===== config.mk =====
export PLATFORM = asap7
export DESIGN_NAME = eth_stream_arbiter_flat
export DESIGN_NICKNAME = d
export VERILOG_FILES = /design/src/rtl/eth_helper_pkg.sv /design/src/rtl/eth_stream_arbiter_if.sv /design/src/rtl/eth_stream_skid_buf.sv /design/src/rtl/eth_stream_arbiter.sv /design/src/flat_wrapper.sv
export SDC_FILE = /design/constraint.sdc
export NUM_CORES = 1
export LEC_CHECK = 0
export BUFFER_PORTS_ARGS = -buffer_cell BUFx2_ASAP7_75t_R
export CAP_MARGIN = 20
export CORE_MARGIN = 0.75
export CORE_UTILIZATION = 41
export CORNER = BC
export CTS_CLUSTER_DIAMETER = 5
export DETAILED_ROUTE_END_ITERATION = 10
export GPL_ROUTABILITY_DRIVEN = 0
export PLACE_DENSITY = 0.7
export SYNTH_ARGS = -nofsm -noshare
export SYNTH_HDL_FRONTEND = slang
export SYNTH_SLANG_ARGS = --single-unit

===== constraint.sdc =====
# times in ps, capacitances in fF
create_clock -name clk -period 500 [get_ports clk]
set_clock_uncertainty 10 [all_clocks]
set_input_delay 25 -clock clk [delete_from_list [all_inputs] [get_ports clk]]
set_output_delay 25 -clock clk [all_outputs]
set_load 2 [all_outputs]

===== src/rtl/eth_helper_pkg.sv =====
// Shared types and helpers for the Ethernet stream arbiter.
//   arb_state_t : arbiter FSM states (IDLE, GRANT)
//   SKID_DEPTH  : number of entries in the output skid buffer
//   MAX_SRC     : largest supported source count (sizes rr_pick arguments)
//   rr_pick     : index of the first requester at or after ptr, modulo num_src
package eth_helper_pkg;

    typedef enum logic {
        IDLE  = 1'b0,
        GRANT = 1'b1
    } arb_state_t;

    localparam int SKID_DEPTH = 2;
    localparam int MAX_SRC    = 8;

    function automatic logic [2:0] rr_pick(
        input logic [MAX_SRC-1:0] req,
        input logic [2:0]         ptr,
        input int                 num_src
    );
        logic [2:0] pick;
        logic       found;
        int         idx;
        pick  = '0;
        found = 1'b0;
        for (int i = 0; i < MAX_SRC; i++) begin
            if (i < num_src) begin
                // ptr < num_src and i < num_src, so one subtraction wraps it
                idx = int'(ptr) + i;
                if (idx >= num_src) idx = idx - num_src;
                if (!found && req[idx]) begin
                    pick  = 3'(idx);
                    found = 1'b1;
                end
            end
        end
        return pick;
    endfunction

endpackage


===== src/rtl/eth_stream_arbiter_if.sv =====
// Handshake bundle between the AXI-snoop source channels, the arbiter and
// the Ethernet TX AXI4-Stream sink.
//   src_valid/src_in_progress/src_last/src_data : per-source stream inputs
//   src_ready                                   : per-source grant/ready
//   m_axis_t*                                   : merged AXI4-Stream output
// Modport master is the arbiter (drives src_ready and m_axis); modport slave
// is the surrounding environment (sources plus downstream sink).
interface eth_stream_arbiter_if #(
    parameter int DATA_WIDTH = 128,
    parameter int NUM_SRC    = 5,
    parameter int DEST_WIDTH = $clog2(NUM_SRC)
);
    logic [NUM_SRC-1:0]            src_valid;
    logic [NUM_SRC-1:0]            src_in_progress;
    logic [NUM_SRC-1:0]            src_last;
    logic [NUM_SRC*DATA_WIDTH-1:0] src_data;
    logic [NUM_SRC-1:0]            src_ready;

    logic [DATA_WIDTH-1:0]         m_axis_tdata;
    logic                          m_axis_tvalid;
    logic                          m_axis_tlast;
    logic [DEST_WIDTH-1:0]         m_axis_tdest;
    logic                          m_axis_tready;

    modport master (
        input  src_valid, src_in_progress, src_last, src_data, m_axis_tready,
        output src_ready, m_axis_tdata, m_axis_tvalid, m_axis_tlast, m_axis_tdest
    );

    modport slave (
        output src_valid, src_in_progress, src_last, src_data, m_axis_tready,
        input  src_ready, m_axis_tdata, m_axis_tvalid, m_axis_tlast, m_axis_tdest
    );
endinterface


===== src/rtl/eth_stream_skid_buf.sv =====
// Two-entry registered skid buffer (FIFO). Output is always taken from a
// register, so a beat written in cycle n is presented in cycle n+1.
//   clk, reset          : clock, async active-high reset
//   in_valid/in_ready   : write side; in_ready = not full
//   in_data             : {data, last, dest} word
//   out_valid/out_ready : read side
//   out_data            : head entry
module eth_stream_skid_buf
    import eth_helper_pkg::*;
#(
    parameter int WIDTH = 132
) (
    input  logic             clk,
    input  logic             reset,
    input  logic             in_valid,
    output logic             in_ready,
    input  logic [WIDTH-1:0] in_data,
    output logic             out_valid,
    input  logic             out_ready,
    output logic [WIDTH-1:0] out_data
);
    logic [WIDTH-1:0] mem_q [SKID_DEPTH];
    logic [WIDTH-1:0] mem_d [SKID_DEPTH];
    logic             wr_ptr_q, wr_ptr_d;
    logic             rd_ptr_q, rd_ptr_d;
    logic [1:0]       count_q, count_d;
    logic             push, pop;

    assign in_ready  = (count_q != 2'(SKID_DEPTH));
    assign out_valid = (count_q != 2'd0);
    assign out_data  = mem_q[rd_ptr_q];
    assign push      = in_valid & in_ready;
    assign pop       = out_valid & out_ready;

    always_comb begin
        mem_d    = mem_q;
        wr_ptr_d = wr_ptr_q;
        rd_ptr_d = rd_ptr_q;
        count_d  = count_q;
        if (push) begin
            mem_d[wr_ptr_q] = in_data;
            wr_ptr_d        = ~wr_ptr_q;
        end
        if (pop) rd_ptr_d = ~rd_ptr_q;
        case ({push, pop})
            2'b10:   count_d = count_q + 2'd1;
            2'b01:   count_d = count_q - 2'd1;
            default: count_d = count_q;
        endcase
    end

    always_ff @(posedge clk or posedge reset) begin
        if (reset) begin
            for (int i = 0; i < SKID_DEPTH; i++) mem_q[i] <= '0;
            wr_ptr_q <= 1'b0;
            rd_ptr_q <= 1'b0;
            count_q  <= 2'd0;
        end else begin
            mem_q    <= mem_d;
            wr_ptr_q <= wr_ptr_d;
            rd_ptr_q <= rd_ptr_d;
            count_q  <= count_d;
        end
    end
endmodule


===== src/rtl/eth_stream_arbiter.sv =====
// Round-robin packet arbiter merging NUM_SRC AXI-snoop channel streams into
// one AXI4-Stream toward Ethernet TX. A grant is held for a whole packet.
//   clk, reset : clock, async active-high reset
//   bus        : eth_stream_arbiter_if.master (source streams + m_axis)
//   proto_err  : sticky flag for a source dropping in_progress mid-packet
//   pkt_count, beat_count : output packet/beat counters, present only when
//                           ETH_STREAM_ARB_STATS_EN is defined
//
// state | meaning
// IDLE  | no grant; pick next requester from rr_ptr
// GRANT | grant held until the granted source's last beat is accepted
module eth_stream_arbiter
    import eth_helper_pkg::*;
#(
    parameter int DATA_WIDTH = 128,
    parameter int NUM_SRC    = 5,
    parameter int DEST_WIDTH = $clog2(NUM_SRC)
) (
    input  logic                 clk,
    input  logic                 reset,
    eth_stream_arbiter_if.master bus,
    output logic                 proto_err
`ifdef ETH_STREAM_ARB_STATS_EN
    ,
    output logic [31:0]          pkt_count,
    output logic [31:0]          beat_count
`endif
);
    localparam int SKID_W = DATA_WIDTH + 1 + DEST_WIDTH;

    arb_state_t            state_q, state_d;
    logic [DEST_WIDTH-1:0] grant_q, grant_d;
    logic [DEST_WIDTH-1:0] rr_ptr_q, rr_ptr_d;
    logic                  started_q, started_d;
    logic                  proto_err_q, proto_err_d;

    logic                  sel_valid, sel_last, sel_in_prog;
    logic [DATA_WIDTH-1:0] sel_data;
    logic                  skid_in_ready, skid_out_valid, src_beat;
    logic [SKID_W-1:0]     skid_out_data;
    logic [DEST_WIDTH-1:0] grant_pick, rr_next;

    assign sel_valid   = bus.src_valid[grant_q];
    assign sel_last    = bus.src_last[grant_q];
    assign sel_in_prog = bus.src_in_progress[grant_q];
    assign sel_data    = bus.src_data[int'(grant_q)*DATA_WIDTH +: DATA_WIDTH];
    assign src_beat    = (state_q == GRANT) && sel_valid && skid_in_ready;
    assign grant_pick  = DEST_WIDTH'(rr_pick(MAX_SRC'(bus.src_valid), 3'(rr_ptr_q), NUM_SRC));
    assign rr_next     = (grant_q == DEST_WIDTH'(NUM_SRC - 1)) ? '0 : grant_q + 1'b1;

    always_comb begin
        bus.src_ready = '0;
        if (state_q == GRANT) bus.src_ready[grant_q] = skid_in_ready;
    end

    always_comb begin
        state_d     = state_q;
        grant_d     = grant_q;
        rr_ptr_d    = rr_ptr_q;
        started_d   = started_q;
        proto_err_d = proto_err_q;
        case (state_q)
            IDLE: begin
                if (|bus.src_valid) begin
                    grant_d   = grant_pick;
                    started_d = 1'b0;
                    state_d   = GRANT;
                end
            end
            GRANT: begin
                if (src_beat) begin
                    started_d = 1'b1;
                    if (sel_last) begin
                        rr_ptr_d = rr_next;
                        state_d  = IDLE;
                    end
                end
                // Only judged once the packet has started; the beat carrying
                // last may legitimately arrive with in_progress already low.
                if (started_q && !sel_in_prog && !(src_beat && sel_last)) proto_err_d = 1'b1;
                if (started_q && !sel_valid && !sel_in_prog) proto_err_d = 1'b1;
            end
            default: state_d = IDLE;
        endcase
    end

    always_ff @(posedge clk or posedge reset) begin
        if (reset) begin
            state_q     <= IDLE;
            grant_q     <= '0;
            rr_ptr_q    <= '0;
            started_q   <= 1'b0;
            proto_err_q <= 1'b0;
        end else begin
            state_q     <= state_d;
            grant_q     <= grant_d;
            rr_ptr_q    <= rr_ptr_d;
            started_q   <= started_d;
            proto_err_q <= proto_err_d;
        end
    end

    assign proto_err = proto_err_q;

    eth_stream_skid_buf #(.WIDTH(SKID_W)) u_skid (
        .clk       (clk),
        .reset     (reset),
        .in_valid  (src_beat),
        .in_ready  (skid_in_ready),
        .in_data   ({sel_data, sel_last, grant_q}),
        .out_valid (skid_out_valid),
        .out_ready (bus.m_axis_tready),
        .out_data  (skid_out_data)
    );

    assign bus.m_axis_tvalid = skid_out_valid;
    assign {bus.m_axis_tdata, bus.m_axis_tlast, bus.m_axis_tdest} = skid_out_data;

`ifdef ETH_STREAM_ARB_STATS_EN
    logic        out_xfer;
    logic [31:0] pkt_count_q, pkt_count_d;
    logic [31:0] beat_count_q, beat_count_d;

    assign out_xfer = skid_out_valid & bus.m_axis_tready;

    always_comb begin
        pkt_count_d  = pkt_count_q;
        beat_count_d = beat_count_q;
        if (out_xfer) begin
            beat_count_d = beat_count_q + 32'd1;
            if (bus.m_axis_tlast) pkt_count_d = pkt_count_q + 32'd1;
        end
    end

    always_ff @(posedge clk or posedge reset) begin
        if (reset) begin
            pkt_count_q  <= '0;
            beat_count_q <= '0;
        end else begin
            pkt_count_q  <= pkt_count_d;
            beat_count_q <= beat_count_d;
        end
    end

    assign pkt_count  = pkt_count_q;
    assign beat_count = beat_count_q;
`endif
endmodule


===== src/flat_wrapper.sv =====
// flat-port wrapper written by rule: the top's interface ports become plain ports
module eth_stream_arbiter_flat import eth_helper_pkg::*;
#(
    parameter int DATA_WIDTH = 128,
    parameter int NUM_SRC    = 5,
    parameter int DEST_WIDTH = $clog2(NUM_SRC)
)
  (clk, reset, proto_err, bus_src_valid, bus_src_in_progress, bus_src_last, bus_src_data, bus_m_axis_tready, bus_src_ready, bus_m_axis_tdata, bus_m_axis_tvalid, bus_m_axis_tlast, bus_m_axis_tdest);
  eth_stream_arbiter_if #(.DATA_WIDTH(DATA_WIDTH), .NUM_SRC(NUM_SRC), .DEST_WIDTH(DEST_WIDTH)) bus_i ();
  input  logic clk;
  input  logic reset;
  output logic proto_err;
  input wire logic [$bits(bus_i.src_valid)-1:0] bus_src_valid;
  input wire logic [$bits(bus_i.src_in_progress)-1:0] bus_src_in_progress;
  input wire logic [$bits(bus_i.src_last)-1:0] bus_src_last;
  input wire logic [$bits(bus_i.src_data)-1:0] bus_src_data;
  input wire logic [$bits(bus_i.m_axis_tready)-1:0] bus_m_axis_tready;
  output wire logic [$bits(bus_i.src_ready)-1:0] bus_src_ready;
  output wire logic [$bits(bus_i.m_axis_tdata)-1:0] bus_m_axis_tdata;
  output wire logic [$bits(bus_i.m_axis_tvalid)-1:0] bus_m_axis_tvalid;
  output wire logic [$bits(bus_i.m_axis_tlast)-1:0] bus_m_axis_tlast;
  output wire logic [$bits(bus_i.m_axis_tdest)-1:0] bus_m_axis_tdest;
  assign bus_i.src_valid = bus_src_valid;
  assign bus_i.src_in_progress = bus_src_in_progress;
  assign bus_i.src_last = bus_src_last;
  assign bus_i.src_data = bus_src_data;
  assign bus_i.m_axis_tready = bus_m_axis_tready;
  assign bus_src_ready = bus_i.src_ready;
  assign bus_m_axis_tdata = bus_i.m_axis_tdata;
  assign bus_m_axis_tvalid = bus_i.m_axis_tvalid;
  assign bus_m_axis_tlast = bus_i.m_axis_tlast;
  assign bus_m_axis_tdest = bus_i.m_axis_tdest;
  eth_stream_arbiter #(.DATA_WIDTH(DATA_WIDTH), .NUM_SRC(NUM_SRC), .DEST_WIDTH(DEST_WIDTH)) u_core (.clk(clk), .reset(reset), .bus(bus_i), .proto_err(proto_err));
endmodule

===== asap7_excerpts/config.mk =====
# Some lines of asap7/config.mk
# A value set with ?= is a default, which the design's own settings replace.
export DONT_USE_CELLS          = *x1p*_ASAP7* *xp*_ASAP7*
export DONT_USE_CELLS          += SDF* ICG*
export IO_PLACER_H             ?= M4
export IO_PLACER_V             ?= M5
export MIN_ROUTING_LAYER       ?= M2
export MIN_CLK_ROUTING_LAYER   ?= M4
export MAX_ROUTING_LAYER       ?= M7

===== asap7_excerpts/tech.lef =====
# Some lines of asap7/lef/asap7_tech_1x_201209.lef
LAYER M2
  TYPE ROUTING ;
  DIRECTION HORIZONTAL ;
  WIDTH 0.018 ;
  PITCH 0.045 0.036 ;
END M2
LAYER M3
  TYPE ROUTING ;
  DIRECTION VERTICAL ;
  PITCH 0.036 ;
  WIDTH 0.018 ;
END M3
LAYER M4
  TYPE ROUTING ;
  DIRECTION HORIZONTAL ;
  PITCH 0.048 ;
  WIDTH 0.024 ;
END M4
LAYER M5
  TYPE ROUTING ;
  DIRECTION VERTICAL ;
  PITCH 0.048 ;
  WIDTH 0.024 ;
END M5
LAYER M6
  TYPE ROUTING ;
  DIRECTION HORIZONTAL ;
  PITCH 0.064 ;
  WIDTH 0.032 ;
END M6
LAYER M7
  TYPE ROUTING ;
  DIRECTION VERTICAL ;
  PITCH 0.064 ;
  WIDTH 0.032 ;
  TYPE ROUTING ;
  DIRECTION VERTICAL ;
END M7
# Some lines of asap7/lef/asap7sc7p5t_28_R_1x_220121a.lef
SITE asap7sc7p5t
  CLASS CORE ;
  SIZE 0.054 BY 0.270 ;
END asap7sc7p5t

===== asap7_excerpts/setRC.tcl =====
# Some lines of asap7/setRC.tcl
# Resistance in kohm and capacitance in fF, per um of wire. Final timing uses extracted values instead.
set_layer_rc -layer M2 -resistance 4.62311E-02 -capacitance 1.84542E-01
set_layer_rc -layer M3 -resistance 3.63251E-02 -capacitance 1.53955E-01
set_layer_rc -layer M4 -resistance 2.03083E-02 -capacitance 1.89434E-01
set_layer_rc -layer M5 -resistance 1.93005E-02 -capacitance 1.71593E-01
set_layer_rc -layer M6 -resistance 1.18619E-02 -capacitance 1.76146E-01
set_layer_rc -layer M7 -resistance 1.25311E-02 -capacitance 1.47030E-01
set_wire_rc -signal -resistance 3.23151E-02 -capacitance 1.73323E-01
set_wire_rc -clock -resistance 5.13971E-02 -capacitance 1.44549E-01

===== asap7_excerpts/cells.lib =====
/* An excerpt, not the whole library; the values are those that the flow read. Cells: for some kinds
   of gate, the type with the most total area after synthesis of the first run. It also covers part
   of the worst setup path after synthesis of the first run. Delay tables are given for some arcs of
   that path, cut to the rows and columns near its slews and loads. Of an arc's conditions, only
   those that set its delay on the path are kept. Units and nominal conditions, the same in each
   file, are given once. Other cells, attributes and tables are omitted. */
/* asap7/lib/NLDM/asap7sc7p5t_AO_RVT_FF_nldm_211120.lib.gz */
library (asap7sc7p5t_AO_RVT_FF_nldm_211120) {
  delay_model : table_lookup;
  capacitive_load_unit (1,ff);
  leakage_power_unit : "1pW";
  time_unit : "1ps";
  voltage_unit : "1V";
  input_threshold_pct_fall : 50;
  input_threshold_pct_rise : 50;
  nom_temperature : 0;
  nom_voltage : 0.77;
  output_threshold_pct_fall : 50;
  output_threshold_pct_rise : 50;
  slew_lower_threshold_pct_fall : 10;
  slew_lower_threshold_pct_rise : 10;
  slew_upper_threshold_pct_fall : 90;
  slew_upper_threshold_pct_rise : 90;
  operating_conditions (PVT_0P77V_0C) {
    process : 1;
    temperature : 0;
    voltage : 0.77;
  }
  lu_table_template (delay_template_7x7_x1) {
    variable_1 : input_net_transition;
    variable_2 : total_output_net_capacitance;
  }
  cell (AOI21x1_ASAP7_75t_R) {
    area : 0.11664;
    leakage_power () {
      value : 80.7926;
    }
    pin (Y) {
      direction : output;
      function : "(!A1 * !B) + (!A2 * !B)";
      max_capacitance : 23.04;
    }
    pin (A1) {
      direction : input;
      capacitance : 1.23979;
    }
    pin (A2) {
      direction : input;
      capacitance : 1.08977;
    }
    pin (B) {
      direction : input;
      capacitance : 1.24162;
    }
  }
  cell (AOI221x1_ASAP7_75t_R) {
    area : 0.20412;
    pin (Y) {
      direction : output;
      function : "(!A1 * !B1 * !C) + (!A1 * !B2 * !C) + (!A2 * !B1 * !C) + (!A2 * !B2 * !C)";
      max_capacitance : 46.08;
      timing () {
        related_pin : "B1";
        timing_sense : negative_unate;
        timing_type : combinational;
        when : "(A1 * !A2 * B2 * !C)";
        cell_rise (delay_template_7x7_x1) {
          index_1 ("10, 20");
          index_2 ("2.88, 5.76");
          values ( \
            "19.0376, 29.9566", \
            "21.3825, 32.3449" \
          );
        }
      }
    }
    pin (A1) {
      direction : input;
      capacitance : 0.975663;
    }
    pin (A2) {
      direction : input;
      capacitance : 0.929709;
    }
    pin (B1) {
      direction : input;
      capacitance : 0.978058;
    }
    pin (B2) {
      direction : input;
      capacitance : 0.937198;
    }
    pin (C) {
      direction : input;
      capacitance : 0.953341;
    }
  }
}
/* asap7/lib/NLDM/asap7sc7p5t_OA_RVT_FF_nldm_211120.lib.gz */
library (asap7sc7p5t_OA_RVT_FF_nldm_211120) {
  lu_table_template (delay_template_7x7_x1) {
    variable_1 : input_net_transition;
    variable_2 : total_output_net_capacitance;
  }
  cell (OA31x2_ASAP7_75t_R) {
    area : 0.2187;
    pin (Y) {
      direction : output;
      function : "(A1 * B1) + (A2 * B1) + (A3 * B1)";
      max_capacitance : 92.16;
      timing () {
        related_pin : "A1";
        timing_sense : positive_unate;
        timing_type : combinational;
        cell_rise (delay_template_7x7_x1) {
          index_1 ("10, 20");
          index_2 ("1.44, 2.88");
          values ( \
            "22.3755, 25.1763", \
            "25.3348, 28.122" \
          );
        }
      }
    }
    pin (A1) {
      direction : input;
      capacitance : 0.976859;
    }
    pin (A2) {
      direction : input;
      capacitance : 0.981166;
    }
    pin (A3) {
      direction : input;
      capacitance : 1.15869;
    }
    pin (B1) {
      direction : input;
      capacitance : 0.556164;
    }
  }
}
/* asap7/lib/NLDM/asap7sc7p5t_SIMPLE_RVT_FF_nldm_211120.lib.gz */
library (asap7sc7p5t_SIMPLE_RVT_FF_nldm_250407) {
  lu_table_template (delay_template_7x7) {
    variable_1 : input_net_transition;
    variable_2 : total_output_net_capacitance;
  }
  cell (AND2x2_ASAP7_75t_R) {
    area : 0.08748;
    cell_leakage_power : 91.3895;
    leakage_power () {
      value : 91.3895;
    }
    pin (Y) {
      direction : output;
      function : "(A * B)";
      max_capacitance : 92.16;
    }
    pin (A) {
      direction : input;
      capacitance : 0.565527;
    }
    pin (B) {
      direction : input;
      capacitance : 0.577011;
    }
  }
  cell (AND4x1_ASAP7_75t_R) {
    area : 0.10206;
    pin (Y) {
      direction : output;
      function : "(A * B * C * D)";
      max_capacitance : 46.08;
      timing () {
        related_pin : "D";
        timing_sense : positive_unate;
        timing_type : combinational;
        cell_rise (delay_template_7x7) {
          index_1 ("40, 80");
          index_2 ("0.72, 1.44");
          values ( \
            "24.6138, 27.5692", \
            "26.7493, 29.7651" \
          );
        }
      }
    }
    pin (A) {
      direction : input;
      capacitance : 0.65759;
    }
    pin (B) {
      direction : input;
      capacitance : 0.613859;
    }
    pin (C) {
      direction : input;
      capacitance : 0.612111;
    }
    pin (D) {
      direction : input;
      capacitance : 0.630056;
    }
  }
  cell (OR3x1_ASAP7_75t_R) {
    area : 0.08748;
    pin (Y) {
      direction : output;
      function : "(A) + (B) + (C)";
      max_capacitance : 46.08;
      timing () {
        related_pin : "B";
        timing_sense : positive_unate;
        timing_type : combinational;
        cell_fall (delay_template_7x7) {
          index_1 ("5, 10, 20");
          index_2 ("1.44, 2.88");
          values ( \
            "21.7814, 26.0397", \
            "22.8326, 27.0857", \
            "25.0305, 29.2927" \
          );
        }
      }
    }
    pin (A) {
      direction : input;
      capacitance : 0.653695;
    }
    pin (B) {
      direction : input;
      capacitance : 0.613187;
    }
    pin (C) {
      direction : input;
      capacitance : 0.646268;
    }
  }
}
/* asap7/lib/NLDM/asap7sc7p5t_SEQ_RVT_FF_nldm_220123.lib */
library (asap7sc7p5t_SEQ_RVT_FF_nldm_220123) {
  lu_table_template (delay_template_7x7) {
    variable_1 : input_net_transition;
    variable_2 : total_output_net_capacitance;
  }
  cell (DFFASRHQNx1_ASAP7_75t_R) {
    area : 0.37908;
    leakage_power () {
      value : 190.671;
    }
    pin (QN) {
      direction : output;
      function : "IQN";
      max_capacitance : 46.08;
      timing () {
        related_pin : "CLK";
        timing_sense : non_unate;
        timing_type : rising_edge;
        cell_fall (delay_template_7x7) {
          index_1 ("5, 10");
          index_2 ("1.44, 2.88, 5.76");
          values ( \
            "40.4407, 46.7566, 56.3899", \
            "41.9779, 48.2945, 57.9249" \
          );
        }
      }
    }
    pin (CLK) {
      direction : input;
      capacitance : 0.503152;
    }
    pin (D) {
      direction : input;
      capacitance : 0.623429;
    }
    pin (RESETN) {
      direction : input;
      capacitance : 0.802909;
    }
    pin (SETN) {
      direction : input;
      capacitance : 1.16446;
    }
    ff (IQN,IQNN) {
      clear : "!SETN";
      clocked_on : "CLK";
      next_state : "!D";
      preset : "!RESETN";
    }
  }
}

After elaboration in Yosys (flattened, before gate mapping)
Index checks and enable logic that the tools add are counted.
- add/sub/neg operators: 12
- order comparisons: 15
- equality and inequality tests: 6
- shift-type cells: 1
- mux-type cells: 55
- bitwise logic cells: 8
- reductions and logical operators: 28
- operators by type and width (operator ; count):
    $shiftx 640x11->128 ; 1
    $mux 132 ; 4
    $bwmux 264 ; 1
    $lt 32x5->1 const B ; 5
    $mux 32 ; 5
    $demux 132 s1 ; 1
    $ge 32x4->1 const B ; 4
    $sub 32x4->32 const B ; 4
    $mux 1 ; 25
    $bmux 1 s3 ; 8
    $mux 3 ; 6
    $logic_and 1x1->1 ; 13
    $add 3x2->4 const B ; 2
    $logic_not 1->1 ; 7
    $reduce_and 2->1 ; 3
    $reduce_bool 2->1 ; 3
    $and 5x5->5 ; 1
    $mux 5 ; 1
    $reduce_or 5->1 ; 1
    $add 3x1->4 const B ; 1
    $add 3x3->4 const B ; 1
    $ge 2x2->1 const B ; 2
    $lt 3x4->1 const B ; 1
    $ne 2x2->1 const B ; 2
    other kinds (18) ; 23
- bits in registers: 277
- bits of input ports: 658
- output and inout bits: 139
- logic and storage cells: 135

Logic depth before layout (Yosys ltp)
Gate-level depths: netlist of the first run.
- depth in word-level cells: 18
- mapped depth: 10
- depth with buffers taken out: 7

Modules after synthesis
A second synthesis of the first run with hierarchy kept.
- cell total of the unflattened synthesis: 2624
- area, all modules: 308.484 sq um
- by module, submodules not included (module ; instances ; cells each ; area each (sq um) ; seq. area each (sq um)):
    eth_stream_skid_buf ; 1 ; 1306 ; 194.658 ; 101.593
    eth_stream_arbiter ; 1 ; 1318 ; 113.826 ; 3.412

Worst setup path before layout of the first run
Ideal clock, no wire load.
- path type: reg2reg
- start: register u_core.rr_ptr_q[2]
- end: register u_core.grant_q[2]
- library setup time: 14.7 ps
- arrival time: 217.9 ps
- data required time: 475.3 ps
- path slack: 257.3 ps
- cell stages (with the launch flop): 9
- buffers on the path: 1
- clock period less this slack: 242.7 ps
- cells stage by stage: DFFASRHQNx1 -> BUFx6f -> OR2x2 -> OA211x2 -> OR3x1 -> AO21x2 -> AOI221x1 -> AND4x1 -> OA31x2
- longest elaborated chain between the ends: 18
- elaborated cells on any way between the ends: 51
- classes of those cells: 9 x add/sub; 5 x order compare; 29 x mux; 8 x reduce/logical
- ends and longest elaborated chain (element ; RTL line ; text):
    from (decl) ; eth_stream_arbiter.sv:33 ; logic [DEST_WIDTH-1:0] rr_ptr_q, rr_ptr_d;
    from (signal assigned) ; eth_stream_arbiter.sv:97 ; rr_ptr_q <= rr_ptr_d;
    parallel branches: the longest is 17 deep, another holds $sub 32x4->32 ; n/a ;
    $mux 3 (*) ; eth_helper_pkg.sv:31 ; if (!found && req[idx]) begin
    to (signal assigned) ; eth_stream_arbiter.sv:96 ; grant_q <= grant_d;
    to (decl) ; eth_stream_arbiter.sv:32 ; logic [DEST_WIDTH-1:0] grant_q, grant_d;
Mark *: on every way between the ends. The select of a mux whose other input is x is not followed.
A chain may end at the register's enable or synchronous reset.

Worst setup path after layout of the first run
- start: register u_core.grant_q[1]
- end: register u_core.u_skid.mem_q[19] in the netlist's numbering
- longest elaborated chain between the ends: 5
- elaborated cells on any way between the ends: 7
- classes of those cells: 1 x shift; 3 x mux; 1 x bitwise; 2 x reduce/logical
- ends and longest elaborated chain (element ; RTL line ; text):
    parallel branches: the longest is 5 deep, another holds $shiftx 640x11->128 ; n/a ;
    to (signal assigned) ; eth_stream_skid_buf.sv:59 ; mem_q <= mem_d;
    to (decl) ; eth_stream_skid_buf.sv:22 ; logic [WIDTH-1:0] mem_q [SKID_DEPTH];
Several ways; the timed one is not identified. The select of a mux whose other input is x is not followed.

Cells and area after synthesis of the first run, for the excerpt's cell types
- instances and area (cell ; count ; area (sq um)):
    DFFASRHQNx1 ; 277 ; 105.005
    AND2x2 ; 395 ; 34.555
    AOI21x1 ; 259 ; 30.210
    OR3x1 ; 12 ; 1.050
    OA31x2 ; 3 ; 0.656
    AND4x1 ; 4 ; 0.408
    AOI221x1 ; 2 ; 0.408
    other types (27) ; 1532 ; 135.025
    all cells ; 2484 ; 307.317

Cell delays on the worst setup path before layout of the first run
Ideal clock, no wire load.
- path type: reg2reg
- launch clock arrival: 0.0 ps
- arc by arc (cell ; timing arc ; edges ; input slew (ps) ; output load (fF) ; cell delay (ps) ; output arrival (ps)):
    DFFASRHQNx1 ; CLK -> QN ; rise -> fall ; 0.0 ; 1.88 ; 40.9 ; 40.9
    BUFx6f ; A -> Y ; fall -> fall ; 21.5 ; 7.58 ; 19.3 ; 60.1
    OR2x2 ; A -> Y ; fall -> fall ; 10.2 ; 0.44 ; 16.2 ; 76.3
    OA211x2 ; C -> Y ; fall -> fall ; 5.5 ; 0.61 ; 25.6 ; 101.9
    OR3x1 ; B -> Y ; fall -> fall ; 9.2 ; 1.87 ; 23.9 ; 125.9
    AO21x2 ; B -> Y ; fall -> fall ; 14.2 ; 2.71 ; 22.4 ; 148.3
    AOI221x1 ; B1 -> Y ; fall -> rise ; 11.4 ; 3.73 ; 22.6 ; 170.9
    AND4x1 ; D -> Y ; rise -> rise ; 40.1 ; 0.96 ; 25.6 ; 196.5
    OA31x2 ; A1 -> Y ; rise -> rise ; 12.2 ; 0.62 ; 21.5 ; 217.9
- arrival time: 217.9 ps
- data required time: 475.3 ps
- path slack: 257.3 ps

==> metrics.txt, run 1 <==
M3 Usage GRT 0.264; Die ar. 834 sq um; count of final hold-check violations 0; WHS Path Cells 7; HP Class in2reg; DRT antenna net count 0; Starting Density 0.412; Avg Inst Size Synth 0.124 sq um; yosys synthesis warning count 1; peak fanout along the critical path 96; #FFs+latches synth 277; IO Pins 797; cts hold-fix bufs 626; RSZ-0062 raised after global routing no; IO buf count 796; pwr dens 21600 nW/um^2; Crit path depth 12; area of the multi-input gates 179 sq um; placed insts 3646; clock buffer depth 3; vias in the first global route 27800; Clk Latency, worst-skew pair 76 ps; global-route wire length before repair 14200 um; Worst-Margin Slew 377 ps; Filler cells 3938; P_leak 266 nW; largest cells by area after synthesis DFFASRHQNx1 (34%), AND2x2 (11%), AOI21x1 (9.8%), OA21x2 (9.2%), NAND2x1 (7.9%); Post-DP HPWL 6640 um; largest net degree at the start of global routing 134; grt M4 use 0.0586; drt first-iter violations 490; CTS buffer count 49; wire per inst 2.13 um; synth unique cells 34; Post-Layout Cell Count 4361; Remaining DRCs 0; grt total ovfl 0; critical path arrival 510 ps; CTS tree done; clk sinks 277; sequential area share after synthesis 0.342; GR Util All Layers 0.131; Post-synth ARST share 1.00; max_cap viols 0; CP Capture Type flop; crit start category flop; Peak Freq 2210 MHz; Placed Instance Area 374 sq um; Synth top area share 0.342; Setup TNS 0 ps; post-route cell area 440 sq um; post-CTS setup buffer count 0; share of cells above drive strength 1 0.617; routed via count 29400; core area 745 sq um; setup violators final 0; leading cell types by count after synthesis AND2x2 (395), NAND2x1 (279), DFFASRHQNx1 (277); Vias per Instance 6.74; Max stage delay on crit path 73 ps; VDD IR max 0.0111 V; final worst path period need 452 ps; CTS resizes 0; WL final 9300 um; row count 101; H-tree Lvls 2; register area 105 sq um; Primary FF master, synth DFFASRHQNx1; Crit path max-delay family buffers and inverters; GR peak layer M2; worst path cell trace BUFx6f > AND2x2 > AO21x1 > OR2x2 > OA211x2 > AOI21x1 > BUFx2 > BUFx2 > NAND2x1 > BUFx2 > OA21x2 > BUFx2; most common cell in the synthesized netlist AND2x2; Die X 28.9 um; synthesized area 307 sq um; M2 Track Usage GR 0.286; number of diodes 0; CP Class reg2reg; pins over their slew limit 95; CP required 558 ps; Die H 28.9 um; Worst slew margin -0.178; period utilisation layout 0.903; Layout area overhead 43.3%; most frequent CP cell BUFx2; Yosys top cell by area DFFASRHQNx1; crit path buf inv count 5; Gate Count Post-Synth 2484; clk slew on worst S/H paths 9 ps; nets 4729; status finished with violations; r2r worst-path depth 12; failing checks slew limit; Root Driver BUFx8; DR pass1 iterations 4; Crit-path slowest cell DFFASRHQNx1
logic make-up after synthesis:
kind of cell,share of synthesized area
buf+inv,0.0773
flops,0.342
compound gates,0.332
simple gates,0.244
xor+xnor,0.00417
other cells,0.000142
routing by layer:
layer / up-vias / wire [um]
M3: 2321 / 4400
M6: 0 / 0
M5: 2 / 448
M7: - / 0
M4: 502 / 1380
M1: 11200 / -
M2: 15400 / 3070
registers in the layout (all words and copies together) (netlist names):
register                cells
u_core.state_q              1
u_core.started_q            1
u_core.rr_ptr_q             3
u_core.grant_q              3
u_core.u_skid.wr_ptr_q      1
u_core.u_skid.count_q       2
u_core.u_skid.mem_q       264
u_core.u_skid.rd_ptr_q      1
u_core.proto_err            1
final cells by class:
cell class / instances / share of cell area
Inverter: 150 / 0.0153
Multi-Input combinational cell: 1837 / 0.406
Timing Repair Buffer: 1479 / 0.249
Sequential cell: 277 / 0.238
Tie cell: 277 / 0.0275
Tap cell: 253 / 0.0168
Clock buffer: 64 / 0.0402
Clock inverter: 24 / 0.00738
stage by stage:
step | utilization | hold slack (ps) | worst slack, ps | power [mW]
after floorplan | - | 20.2 | 205 | 6.42
after global placement | 0.502 | 27.5 | 148 | 7.31
after detailed placement | 0.502 | 27.9 | 145 | 7.34
after CTS | 0.591 | 0.00904 | 125 | 9.43
after global routing | 0.591 | 0.945 | 73.1 | 9.79
final | 0.591 | 3.92 | 48.3 | 9.49
power breakdown:
group,switching [mW],internal (mW)
logic,2.81,3.24
registers,0.336,1.57
clock network,0.500,1.03
total,3.65,5.84
cells in the final DEF (no fill, tap or decap), types with 11 or more instances in the layout:
cell,Yosys,layout
BUFx2,184,1427
AOI21x1,259,259
BUFx16f,0,45
BUFx6f,8,15
INVx3,1,11
OR3x1,12,12
OA211x2,139,139
NAND2x1,279,279
AND2x2,395,395
OR2x2,136,135
BUFx3,26,41
AND3x1,13,13
OA21x2,276,276
DFFASRHQNx1,277,277
TIEHIx1,1,277
AO21x1,276,276
INVx1,148,145
worst reg2reg max path, stage delays in order (launching register included):
cell and delay (ps):
DFFASRHQNx1 73, BUFx6f 30, AND2x2 180, AO21x1 17, OR2x2 16, OA211x2 27
AOI21x1 11, BUFx2 20, BUFx2 14, NAND2x1 7, BUFx2 15, OA21x2 12
BUFx2 13
worst paths after layout:
| kind | start | end | slack, ps |
|---|---|---|---|
| min in group asynchronous | reset | u_core.u_skid.mem_q[211]$_DFFE_PP0P_ | 18 |
| hold reg to reg | u_core.u_skid.mem_q[173]$_DFFE_PP0P_ | u_core.u_skid.mem_q[173]$_DFFE_PP0P_ | 30 |
| setup reg to reg | u_core.grant_q[1]$_DFFE_PP0P_ | u_core.u_skid.mem_q[19]$_DFFE_PP0P_ | 48 |
| hold / removal | bus_src_data[540] | u_core.u_skid.mem_q[32]$_DFFE_PP0P_ | 4 |
| setup / recovery | u_core.grant_q[1]$_DFFE_PP0P_ | u_core.u_skid.mem_q[19]$_DFFE_PP0P_ | 48 |
| max in group asynchronous | reset | u_core.u_skid.mem_q[31]$_DFFE_PP0P_ | 345 |
Power figures use the tool's default switching activity.
==> run 2: changes to the inputs <==
--- a/config.mk
+++ b/config.mk
@@ -5,15 +5,18 @@
 export SDC_FILE = /design/constraint.sdc
 export NUM_CORES = 1
 export LEC_CHECK = 0
+export ABC_AREA = 1
 export BUFFER_PORTS_ARGS = -buffer_cell BUFx2_ASAP7_75t_R
 export CAP_MARGIN = 20
+export CELL_PAD_IN_SITES_DETAIL_PLACEMENT = 1
+export CELL_PAD_IN_SITES_GLOBAL_PLACEMENT = 2
 export CORE_MARGIN = 0.75
-export CORE_UTILIZATION = 41
+export CORE_UTILIZATION = 28
 export CORNER = BC
 export CTS_CLUSTER_DIAMETER = 5
 export DETAILED_ROUTE_END_ITERATION = 10
 export GPL_ROUTABILITY_DRIVEN = 0
-export PLACE_DENSITY = 0.7
+export PLACE_DENSITY_LB_ADDON = 0.1
 export SYNTH_ARGS = -nofsm -noshare
 export SYNTH_HDL_FRONTEND = slang
 export SYNTH_SLANG_ARGS = --single-unit
==> run 2 against run 1 <==
The flow now finishes without violations. Area after synthesis shrank 12%. Sequential power shrank 19%. Critical path depth shrank 3. Cell count shrank 6.6%. Synthesized cell count shrank 16%. Hold slack lost 0.29 ps. Global-route usage shrank 2.6 points. Sequential share of layout area grew 1.6 points. Maximum frequency grew 13%.
==> metrics.txt, run 2 <==
DR pass1 iterations 4; #FFs+latches synth 277; grt total ovfl 0; Die H 32.6 um; WL final 9560 um; Gate Count Post-Synth 2088; clock buffer depth 3; IO Pins 797; setup violators final 0; GR Util All Layers 0.106; Synth top area share 0.387; CTS tree done; most common cell in the synthesized netlist AO21x1; crit start category flop; P_leak 209 nW; wire per inst 2.35 um; max_cap viols 0; status completed; Layout area overhead 52.0%; pins over their slew limit 0; CP Class reg2reg; CP Capture Type flop; global-route wire length before repair 14600 um; most frequent cells in the layout BUFx2 (1467), AO21x1 (530), NOR2x1 (419); IO buf count 796; Peak Freq 2500 MHz; routed via count 26700; Die X 32.6 um; post-CTS setup buffer count 0; Starting Density 0.281; clk sinks 277; commonest non-fill, non-tap cell in the layout BUFx2; Worst slew margin 0.108; Most flops, register u_core.u_skid.mem_q; row count 115; Setup TNS 0 ps; Placed Instance Area 340 sq um; Vias per Instance 6.56; Root Driver BUFx8; Post-DP HPWL 6740 um; nets 4399; peak fanout along the critical path 67; number of diodes 0; Remaining DRCs 0; drt first-iter violations 385; count of final hold-check violations 0; RSZ-0062 raised after global routing no; CTS buffer count 57; share of cells above drive strength 1 0.466; vias in the first global route 27400; Worst-Margin Slew 285 ps; pwr dens 19800 nW/um^2; leading cell types by count after synthesis AO21x1 (530), NOR2x1 (421), DFFASRHQNx1 (277); final worst path period need 401 ps; synth unique cells 31; Largest register FFs 264; Filler cells 6720; H-tree Lvls 2; HP Class in2reg; critical path arrival 450 ps; clk slew on worst S/H paths 8 ps; synthesized area 271 sq um; Yosys top cell by area DFFASRHQNx1; yosys synthesis warning count 1; sequential area share after synthesis 0.387; CP required 550 ps; Clk Latency, worst-skew pair 80 ps; Largest regs u_core.u_skid.mem_q (264), u_core.grant_q (3), u_core.rr_ptr_q (3); period utilisation layout 0.801; largest cells by area after synthesis DFFASRHQNx1 (39%), AO21x1 (17%), NOR2x1 (14%), AO22x1 (13%), OA21x2 (5.0%); DRT antenna net count 0; post-route cell area 413 sq um; Die ar. 1060 sq um; Post-synth ARST share 1.00; Primary FF master, synth DFFASRHQNx1; VDD IR max 0.00764 V; Avg Inst Size Synth 0.130 sq um; core area 966 sq um; largest net degree at the start of global routing 133
[run 2: critical path: stages, from the launching register on]
cell         delay [ps]
DFFASRHQNx1          72
AND3x4               39
AND2x4               15
NAND2x1               9
AND2x2               34
NOR2x2               44
BUFx6f               34
NOR2x1               20
AO21x1               16
BUFx2                14
[run 2: layer usage]
layer / share of wire / routed length [um] / vias to the layer above / track usage
M5: 0.054 / 515 / 4 / 0.0325
M4: 0.095 / 905 / 550 / 0.0424
M3: 0.48 / 4600 / 1463 / 0.219
M7: 0 / 0 / - / 0
M6: 0.00010 / 1 / 0 / 0
M1: - / - / 10300 / -
M2: 0.37 / 3540 / 14400 / 0.223
[run 2: area by class of cell]
| type | instances | area (sq um) | share of cell area |
|---|---|---|---|
| multi-input combinational | 1464 | 145 | 0.351 |
| sequential | 277 | 105 | 0.254 |
| clock inverter | 17 | 1.76 | 0.00427 |
| clock buffer | 87 | 22.7 | 0.0550 |
| inverter | 168 | 7.45 | 0.0181 |
| tie | 277 | 12.1 | 0.0294 |
| tap | 288 | 8.40 | 0.0203 |
| timing repair buffer | 1496 | 110 | 0.267 |
[run 2: repair_timing]
action,4_1_cts,5_1_grt
hold buffers,663,0
endpoints found under the hold margin,326,0
gates resized for setup,0,0
[run 2: cell families after synthesis]
group / share of synthesized area
other: 0.000161
and+or+nand+nor: 0.159
xor gates and xnor gates: 0.00532
AOI/OAI and AO/OA: 0.370
DFF: 0.387
buffers and inverters: 0.0795
[run 2: path summary, 6_finish.rpt]
path	cells past startpoint	endpoint	slack, ps	startpoint
worst max-delay path	9	u_core.u_skid.mem_q[138]$_DFFE_PP0P_	99	u_core.grant_q[1]$_DFFE_PP0P_
worst min-delay path	6	u_core.u_skid.mem_q[163]$_DFFE_PP0P_	4	bus_src_data[539]
worst max register to register	9	u_core.u_skid.mem_q[138]$_DFFE_PP0P_	99	u_core.grant_q[1]$_DFFE_PP0P_
worst min register to register	1	u_core.state_q$_DFF_PP0_	31	u_core.state_q$_DFF_PP0_
max in group asynchronous	6	u_core.u_skid.mem_q[182]$_DFFE_PP0P_	377	reset
min in group asynchronous	6	u_core.u_skid.mem_q[99]$_DFFE_PP0P_	8	reset
[run 2: stage by stage]
| step | util | hold slack, ps | setup WS, ps | power, mW | std cells |
|---|---|---|---|---|---|
| 6_report | 0.427 | 3.63 | 99.4 | 8.16 | 4074 |
| 5_1_grt | 0.427 | 1.40 | 93.8 | 8.50 | 4074 |
| 4_1_cts | 0.427 | 0.0137 | 133 | 8.18 | 4074 |
| 3_5_place_dp | 0.352 | 27.7 | 154 | 5.66 | 3307 |
| 3_3_place_gp | 0.352 | 27.5 | 157 | 5.63 | 3307 |
| 2_1_floorplan | - | 25.8 | 205 | 4.86 | 2364 |
[run 2: report_power, final]
group / switching [mW] / internal, mW
logic: 2.31 / 2.50
registers: 0.305 / 1.25
clock network: 0.510 / 1.29
total: 3.12 / 5.04
==> run 3: changes to the inputs <==
==> constraint.sdc (replaced) <==
# times in ps, capacitances in fF
create_clock -name clk -period 350 [get_ports clk]
set_clock_uncertainty 10 [all_clocks]
set_input_delay 17.5 -clock clk [delete_from_list [all_inputs] [get_ports clk]]
set_output_delay 17.5 -clock clk [all_outputs]
set_load 2 [all_outputs]
==> run 3 against run 2 <==
The flow now finishes with violations (slew limit, setup timing). Register-to-register slack worse by 110 ps. Maximum frequency is 12% higher. Wire length is 3.0% higher. Final area is 4.6% higher. Critical path type unchanged. Critical endpoint is now u_core.u_skid.mem_q[148]$_DFFE_PP0P_.
==> metrics.txt, run 3 (synthesis results as in run 2) <==
Root Driver BUFx8; GR Util All Layers 0.107; Post-Layout Cell Count 4312; DR WL M4 992 um; P_leak 222 nW; Starting Density 0.281; global-route wire length before repair 14700 um; period utilisation layout 1.02; wire per inst 2.29 um; CP Capture Type flop; commonest non-fill, non-tap cell in the layout BUFx2; number of diodes 0; routed via count 27700; Largest regs u_core.u_skid.mem_q (264), u_core.grant_q (3), u_core.rr_ptr_q (3); M3 Usage GRT 0.219; failing checks slew limit, setup timing; max_cap viols 0; Worst-Margin Slew 336 ps; grt total ovfl 0; GR peak layer M2; setup violators final 5; Die ar. 1060 sq um; clk sinks 277; Die H 32.6 um; most frequent cells in the layout BUFx2 (1676), AO21x1 (530), NOR2x1 (419); largest net degree at the start of global routing 133; Hold WS 1.82 ps; VDD IR max 0.0141 V; DR pass1 iterations 4; final worst path period need 356 ps; clk slew on worst S/H paths 9 ps; core area 966 sq um; Most flops, register u_core.u_skid.mem_q; Routed M3 length 4700 um; Clk Latency, worst-skew pair 81 ps; Layout area overhead 59.0%; vias in the first global route 28100; HP Class in2reg; CP Class reg2reg; share of cells above drive strength 1 0.499; drt first-iter violations 364; peak fanout along the critical path 77; CTS tree done; M2 WL 3630 um; placed insts 3323; IO buf count 796; grt M4 use 0.0452; WL final 9850 um; Post-DP HPWL 6920 um; crit start category flop; Peak Freq 2810 MHz; clock buffer depth 3; M2 Track Usage GR 0.222; Die X 32.6 um; total chip power 12.2 mW; CP required 396 ps; nets 4634; Setup TNS -17.2 ps; Worst Setup Slack, final -6.47 ps; DRT antenna net count 0; critical path arrival 403 ps; count of final hold-check violations 0; pwr dens 28200 nW/um^2; CTS buffer count 57; H-tree Lvls 2; row count 115; IO Pins 797; Vias per Instance 6.43; Largest register FFs 264; DP Worst Slack 35.0 ps; Remaining DRCs 0; pins over their slew limit 16; Filler cells 6926; Worst slew margin -0.0486; status finished with violations
## run 3: changes by cell type in the layout (fill, tap and decap cells not counted), moves of 2 or more
cell,delta
AO22x1,-2
AO22x2,+2
BUFx2,+209
BUFx3,+15
BUFx6f,+5
BUFx8,+2
INVx3,+3
INVx5,+2
## run 3: power breakdown
group	total, mW	internal (mW)	switching, mW
combinational	7.33	3.89	3.44
clock	2.62	1.88	0.743
sequential	2.20	1.78	0.419
## run 3: worst paths after layout
kind,from,to,slack (ps),cells after the start
hold reg to reg,u_core.state_q$_DFF_PP0_,u_core.state_q$_DFF_PP0_,31,1
setup / recovery,u_core.grant_q[1]$_DFFE_PP0P_,u_core.u_skid.mem_q[148]$_DFFE_PP0P_,-6,10
min in group asynchronous,reset,u_core.u_skid.mem_q[170]$_DFFE_PP0P_,22,8
hold / removal,bus_src_data[381],u_core.u_skid.mem_q[261]$_DFFE_PP0P_,2,6
max in group asynchronous,reset,u_core.u_skid.mem_q[243]$_DFFE_PP0P_,223,9
setup reg to reg,u_core.grant_q[1]$_DFFE_PP0P_,u_core.u_skid.mem_q[148]$_DFFE_PP0P_,-6,10
## run 3: layout make-up
cell class                      count  area, sq um  area share
Timing Repair Buffer             1731          129       0.298
Tap cell                          288         8.40      0.0195
Inverter                          168         7.45      0.0173
Tie cell                          277         12.1      0.0281
Sequential cell                   277          105       0.243
Clock buffer                       86         23.0      0.0532
Clock inverter                     21         2.04     0.00473
Multi-Input combinational cell   1464          145       0.336
## run 3: worst max-delay path: stages (launching register included)
cell,delay (ps)
DFFASRHQNx1,50
BUFx3,24
NOR2x2,9
BUFx4,39
AO22x2,43
OA21x2,16
AO21x1,12
BUFx2,14
BUFx2,13
AO21x1,13
BUFx2,13
## run 3: per-stage QoR
stage / cell area (sq um) / utilization
2_1_floorplan: 284 / -
3_3_place_gp: 342 / 0.354
3_5_place_dp: 342 / 0.354
4_1_cts: 417 / 0.432
5_1_grt: 431 / 0.447
6_report: 431 / 0.447
## run 3: repair_timing
item,CTS,global route
setup endpoints to repair,0,19
hold endpoints to repair,353,75
hold buffers,688,188
setup buffers,0,6
## run 3: per-layer routing
metal | part of all wire | vias up
M7 | 0 | -
M6 | 0 | 0
M5 | 0.054 | 4
M4 | 0.10 | 545
M3 | 0.48 | 1540
M2 | 0.37 | 14900
M1 | - | 10700
